## src/rtl/mem_ctrl.sv

```systemverilog
// mem_ctrl: single/burst read-write sequencer in front of a 1024x8 single-port RAM.
// Every RAM access is a one-cycle registered strobe followed by a deselect cycle.
module mem_ctrl #(
  parameter int ADDR_W = 10,
  parameter int DATA_W = 8
) (
  input  logic              clk,
  input  logic              rst,
  input  logic              req_valid,
  output logic              req_ready,
  input  logic              req_wr,
  input  logic [ADDR_W-1:0] req_addr,
  input  logic [3:0]        req_len,
  input  logic              wdata_valid,
  output logic              wdata_ready,
  input  logic [DATA_W-1:0] wdata,
  output logic              rsp_valid,
  input  logic              rsp_ready,
  output logic [DATA_W-1:0] rsp_data,
  output logic              done,
  output logic              mem_cs,
  output logic              mem_wr,
  output logic [ADDR_W-1:0] mem_addr,
  output logic [DATA_W-1:0] mem_din,
  input  logic [DATA_W-1:0] mem_dout
);

  typedef enum logic [2:0] {
    IDLE    = 3'd0,
    WR_WAIT = 3'd1,
    WR_ACC  = 3'd2,
    WR_GAP  = 3'd3,
    RD_ACC  = 3'd4,
    RD_RSP  = 3'd5
  } state_t;

  state_t     state;
  state_t     state_nxt;
  logic [3:0] beat_cnt;
  logic       last_beat;

  // Address wraps naturally at 2**ADDR_W, so bursts may cross the top of memory.
  function automatic logic [ADDR_W-1:0] addr_next(input logic [ADDR_W-1:0] a);
    return a + ADDR_W'(1);
  endfunction

  assign last_beat = (beat_cnt == 4'd0);

  always_ff @(posedge clk) begin
    if (rst) state <= IDLE;
    else     state <= state_nxt;
  end

  always_comb begin
    state_nxt   = state;
    req_ready   = 1'b0;
    wdata_ready = 1'b0;
    rsp_valid   = 1'b0;
    case (state)
      IDLE: begin
        req_ready = 1'b1;
        if (req_valid) state_nxt = req_wr ? WR_WAIT : RD_ACC;
      end
      WR_WAIT: begin
        wdata_ready = 1'b1;
        if (wdata_valid) state_nxt = WR_ACC;
      end
      WR_ACC:  state_nxt = WR_GAP;
      WR_GAP:  state_nxt = last_beat ? IDLE : WR_WAIT;
      RD_ACC:  state_nxt = RD_RSP;
      RD_RSP: begin
        rsp_valid = 1'b1;
        if (rsp_ready) state_nxt = last_beat ? IDLE : RD_ACC;
      end
      default: state_nxt = IDLE;
    endcase
  end

  // Strobes are registered from next-state so they are glitch-free and align
  // with the cycle spent in an access state; address/data only move outside it.
  always_ff @(posedge clk) begin
    if (rst) begin
      mem_cs   <= 1'b0;
      mem_wr   <= 1'b0;
      mem_addr <= '0;
      mem_din  <= '0;
      rsp_data <= '0;
      done     <= 1'b0;
      beat_cnt <= '0;
    end else begin
      mem_cs <= (state_nxt == WR_ACC) || (state_nxt == RD_ACC);
      mem_wr <= (state_nxt == WR_ACC);
      done   <= 1'b0;
      case (state)
        IDLE: begin
          if (req_valid) begin
            mem_addr <= req_addr;
            beat_cnt <= req_len;
          end
        end
        WR_WAIT: begin
          if (wdata_valid) mem_din <= wdata;
        end
        WR_GAP: begin
          if (last_beat) begin
            done <= 1'b1;
          end else begin
            beat_cnt <= beat_cnt - 4'd1;
            mem_addr <= addr_next(mem_addr);
          end
        end
        RD_ACC: rsp_data <= mem_dout;
        RD_RSP: begin
          if (rsp_ready) begin
            if (last_beat) begin
              done <= 1'b1;
            end else begin
              beat_cnt <= beat_cnt - 4'd1;
              mem_addr <= addr_next(mem_addr);
            end
          end
        end
        default: ;
      endcase
    end
  end

endmodule

```

## config.mk

```make
export PLATFORM = asap7
export DESIGN_NAME = mem_ctrl
export DESIGN_NICKNAME = d
export VERILOG_FILES = /design/src/rtl/mem_ctrl.sv
export SDC_FILE = /design/constraint.sdc
export NUM_CORES = 1
export LEC_CHECK = 0
export ABC_AREA = 1
export BUFFER_PORTS_ARGS = -buffer_cell BUFx2_ASAP7_75t_R
export CAP_MARGIN = 20
export CORE_AREA = 1.2 1.2 11 11.2
export CORNER = BC
export DETAILED_ROUTE_END_ITERATION = 12
export DIE_AREA = 0 0 12.2 12.4
export GPL_ROUTABILITY_DRIVEN = 1
export SLEW_MARGIN = 15
export SYNTH_ARGS = -nofsm -noshare
export SYNTH_HDL_FRONTEND = slang
export SYNTH_SLANG_ARGS = --single-unit
```

## constraint.sdc

```tcl
# times in ps, capacitances in fF
create_clock -name clk -period 235 [get_ports clk]
set_clock_uncertainty 15 [all_clocks]
set_input_delay 11.75 -clock clk [delete_from_list [all_inputs] [get_ports clk]]
set_output_delay 11.75 -clock clk [all_outputs]
set_load 5 [all_outputs]
```

Yosys cells after proc, flatten, opt, wreduce, memory -nomap -nowiden
Cells that the tools add are included.

cells by class
  add/sub/neg operators = 2
  $mul = 0
  div/mod/pow operators = 0
  magnitude comparators = 0
  equality and inequality tests = 9
  shifts and indexed selects = 0
  multiplexer cells = 21
  bitwise gates (word level) = 0
  reductions and logical operators = 6

operator list
  cell                     count
  $mux W10                 3
  $pmux W10 S3             1
  $pmux W3 S6              1
  $mux W3                  5
  $mux W4                  3
  $pmux W4 S3              1
  $add A10 B1 Y10 const B  1
  $eq A3 B2 Y1 const B     3
  $eq A3 B3 Y1 const B     3
  $mux W1                  6
  $logic_not A4 Y1         1
  $ne A2 B2 Y1 const B     2
  $sub A4 B1 Y4 const B    1
  $eq A3 B1 Y1 const B     1
  $logic_not A3 Y1         1
  $reduce_and A3 Y1        1
  $reduce_bool A3 Y1       1
  $pmux W1 S2              1
  $reduce_and A2 Y1        1
  $logic_or A1 B1 Y1       1

storage, ports and cells
  register bits = 36
  bits in latches = 0
  bits in writable memories = 0
  bits in read-only memories = 0
  output and inout bits = 32
  word-level logic and storage cells = 46
  memories kept = 0

Longest topological paths before layout
  depth in word-level cells = 6
  mapped depth = 9

Least setup slack after synthesis
Ideal clock, no wire load.

  kind = flip-flop to flip-flop
  start point = register state[1]
  end point = register mem_addr[6]
  setup time = 15.2 ps
  arrival time = 182.1 ps
  data required time = 204.8 ps
  path slack = 22.7 ps
  stages on the path, launching flop included = 10
  buffers on the path = 2
  period minus slack after synthesis = 212.3 ps
  cell sequence = DFFHQNx1 BUFx12f INVx8 NOR3x2 NOR2x2 NAND2x2 NAND3x2 BUFx12f NOR2x2 NOR2x2

on the way
  longest elaborated chain between the ends = 3
  elaborated cells between the ends (all ways) = 8
  those cells by class = 4 x eq/ne; 1 x mux; 3 x reduce/logical

RTL lines
  what                                                                 line  RTL
  from (decl)                                                          37    state_t state;
  from (signal assigned)                                               51    else state <= state_nxt;
  $eq A3 B3 Y1, or another cell as far along                           94    case (state)
  $ne A2 B2 Y1 (no source line) or $reduce_bool A3 Y1 (tied branches)  -
  $reduce_and A3 Y1 (no source line)                                   -
  to (signal assigned)                                                 97    mem_addr <= req_addr;
  to (signal assigned)                                                 109   mem_addr <= addr_next(mem_addr);
  to (signal assigned)                                                 119   mem_addr <= addr_next(mem_addr);
  to (decl)                                                            23    output logic [ADDR_W-1:0] mem_addr,

Several ways; a longest one is shown, not always the timed one.
A chain may end at the register's enable or synchronous reset.

Worst setup path after layout
  start point = register state[2]
  end point = register mem_addr[0]

Same word-level chain as after synthesis.

==> reports/results.ini <==
[min_path]
hold-path-endpoint=beat_cnt[0]
hp-class=input pin to flip-flop
hold_depth=6
min_from=req_len[0]

[timing]
max_freq_mhz=4414
slew_headroom=0.8040
fin_ws_ps=8.433
min_period_ps=226.6
fin_tns_setup_ps=0
slew_viol_final=0
worstMarginPinSlew_ps=62.71
fin_crit_sh=0.9641
rsz0062_at_grt=false
hold_violations=0
finalSetupViolations=0

[placement]
pre_cts_ws_ps=8.947
gp_congestion=0.5504
dp_hpwl_um=517.3
io_buffers=67
placed_cell_area_sq_um=38.72

[worst_setup_path]
reg2reg_depth=8
critical_path.slowest_cell=DFFHQNx2
cp_common_cell=NAND2x1
crit_required_ps=252
max_stage_delay_ps=62
ff2ff_setup_slack_ps=8
crit_type=flip-flop to flip-flop
crit_arrival_ps=244
r2r-start=state[2]
start_kind=flip-flop
path_max_fanout=10
endpoint_kind=flip-flop
timing.rr.end=mem_addr[0]
crit_chain=INVx3 > NOR3x2 > OAI21x1 > NAND2x1 > NOR2x2 > NAND2x1 > AOI21x1 > BUFx2

[clock_network]
cts_tree=done
cts_root_buffer=BUFx2
htreeDepth=2
post-cts-setup-buffer-count=0
cts_buffers=5
clock-sinks=36
clk_latency_ps=40
path_clk_slew_ps=30
cts_buffer_depth=2

[detailed_routing]
drcViolationCount=0
via_count=2649
wirelength_um=710
drt_iter0_drc=35
wl_per_cell_um=1.473
ant_nets=0
viasPerCell=5.496
m3_length_um=329
m2Wirelength_um=301
drt-pass1-iter-count=3
route.m4.wl_um=54

[floorplanning]
pin_count=68
start_util=0.3418
chipHeight_um=12.40
coreArea_sq_um=94.48
rows=36
die-area_sq_um=151.3
die_w_um=12.20

[finish]
synthToLayoutAreaGrowth_pct=41.26
regArea_sq_um=10.51
layout.nets=445
finish.instance_area_sq_um=45.62
multi_input_comb_area_sq_um=18.27
final_core_util=0.4829
nFillCells=501
drive_gt1_frac=0.5854
antenna_cells=0

[logic_synthesis]
yosys_warnings=1
synth_area_leaders=DFFHQNx1, OA21x2, INVx1
synth.lib_cells_used.distinct=30
ys_seq_area_frac=0.3251
syn_area_per_cell_sq_um=0.1282
synth_cells=252
synth_top_area_frac=0.3251
synth-seq-cells=36
synth_top_area_cell=DFFHQNx1
syn_area_sq_um=32.30
synth_fp_nets=288

[pwr]
switching_share=0.3877
internal-power_mw=0.5426
p_clk_frac=0.181
power_density_nw_per_um2=19430
p_leak_nw=29.07
p_switching_mw=0.3436
pwr-share-comb=0.466
design_power_total_mw=0.8863
max-vdd-ir-drop_uv=4392
power_frac_seq=0.353

[global_routing]
grt_max_degree=17
track_usage=0.05830
grt_pass1_vias=2664
grt_pass1_wl_um=1172
grt-ovfl-total=0

[run_status]
status=finished, final reports clean

[flow_run]
drv_cap=0

-- per-stage QoR --
| stage | cells | hold slack, ps |
|---|---|---|
| after floorplan | 252 | -0.1279 |
| after global placement | 391 | 13.82 |
| after detailed placement | 391 | 13.97 |
| after CTS | 482 | 1.759 |
| after global routing | 482 | 1.690 |
| final | 482 | 3.420 |
-- registers in the layout, indices dropped and copies added (netlist names) --
signal / count
state: 3
rsp_data: 8
done: 1
mem_addr: 10
mem_cs: 1
mem_din: 8
mem_wr: 1
beat_cnt: 4
-- how the worst max path moves through the flow --
stage	from	end	cells past startpoint
after CTS	state[2]	mem_addr[0]	8
final	state[2]	mem_addr[0]	8
after floorplan	state[1]	mem_addr[6]	9
after global routing	state[2]	mem_addr[6]	8
after detailed placement	state[2]	beat_cnt[0]	7
after global placement	state[2]	beat_cnt[0]	7
-- power groups by stage --
stage               sequential [mW]  combinational (mW)  clock, mW
CTS                           0.313               0.416      0.164
global route                  0.316               0.432      0.172
floorplan                     0.318               0.323          0
detailed placement            0.322               0.375          0
global placement              0.322               0.374          0
finish                        0.313               0.413      0.160
-- cell usage after synthesis --
master     n
NOR2x1    19
XOR2x2     8
BUFx6f     1
INVx1     39
OA21x2    33
OR4x2      1
BUFx2      6
NOR3x2     2
NAND3x1    2
NOR2x2     7
INVx3      1
BUFx12f    2
OAI21x1   11
OR3x1      1
DFFHQNx1  36
NOR3x1     2
AND4x1     2
AOI21x1   10
AOI211x1   2
INVx2      3
BUFx16f    1
AO21x1    15
NAND2x1   16
NAND2x2    9
NAND3x2    2
AND3x1    15
INVx8      1
AOI221x1   1
AND2x2     3
OA211x2    1
-- critical path: cells and delay by family, from the launching register on --
family / cells / cell delay (ps)
AO/OA/AOI/OAI: 2 / 33
buffers and inverters: 2 / 31
flip-flops: 1 / 62
AND/OR/NAND/NOR: 4 / 75
-- cells in the final DEF, fill, tap and decap left out, types with 2 or more instances in the layout --
cell,instances
AOI211x1,2
OAI21x1,11
DFFHQNx1,35
NOR2x2,7
AO21x1,15
NOR3x2,2
NAND3x1,2
BUFx3,10
AOI21x1,10
INVx1,39
BUFx2,155
NOR2x1,19
NAND3x2,2
NAND2x2,9
NAND2x1,16
OA21x2,33
NOR3x1,2
XOR2x2,8
INVx2,3
AND4x1,2
AND3x1,15
AND2x2,3
-- final cells by class --
cell class,count,area share
clock buffers,7,0.01566
clock inverters,1,0.002557
inverters,44,0.04602
multi-input cells,162,0.4004
flip-flops and latches,36,0.2304
well taps,72,0.04602
repair buffers,160,0.2589
-- metal layers --
metal | up-vias | part of all wire | GRT usage
M1 | 1119 | - | -
M2 | 1382 | 0.42 | 0.1309
M3 | 117 | 0.46 | 0.1157
M4 | 31 | 0.076 | 0.02149
M5 | 0 | 0.035 | 0.01620
M6 | 0 | 0 | 0
M7 | - | 0 | 0
-- cells by family after synthesis --
family	after synthesis	synth area share
AND/OR/NAND/NOR	81	0.2844
AO/OA/AOI/OAI	73	0.2415
buffers and inverters	54	0.1093
flip-flops	36	0.3251
XOR/XNOR	8	0.03973
-- repair_timing --
action                                  4_1_cts  5_1_grt
hold buffers                                 83        0
gates resized for setup                       0        1
endpoints found under the hold margin        36        0
endpoints found under the setup margin        0        2
No activity file was read; power rests on OpenSTA's default activity.
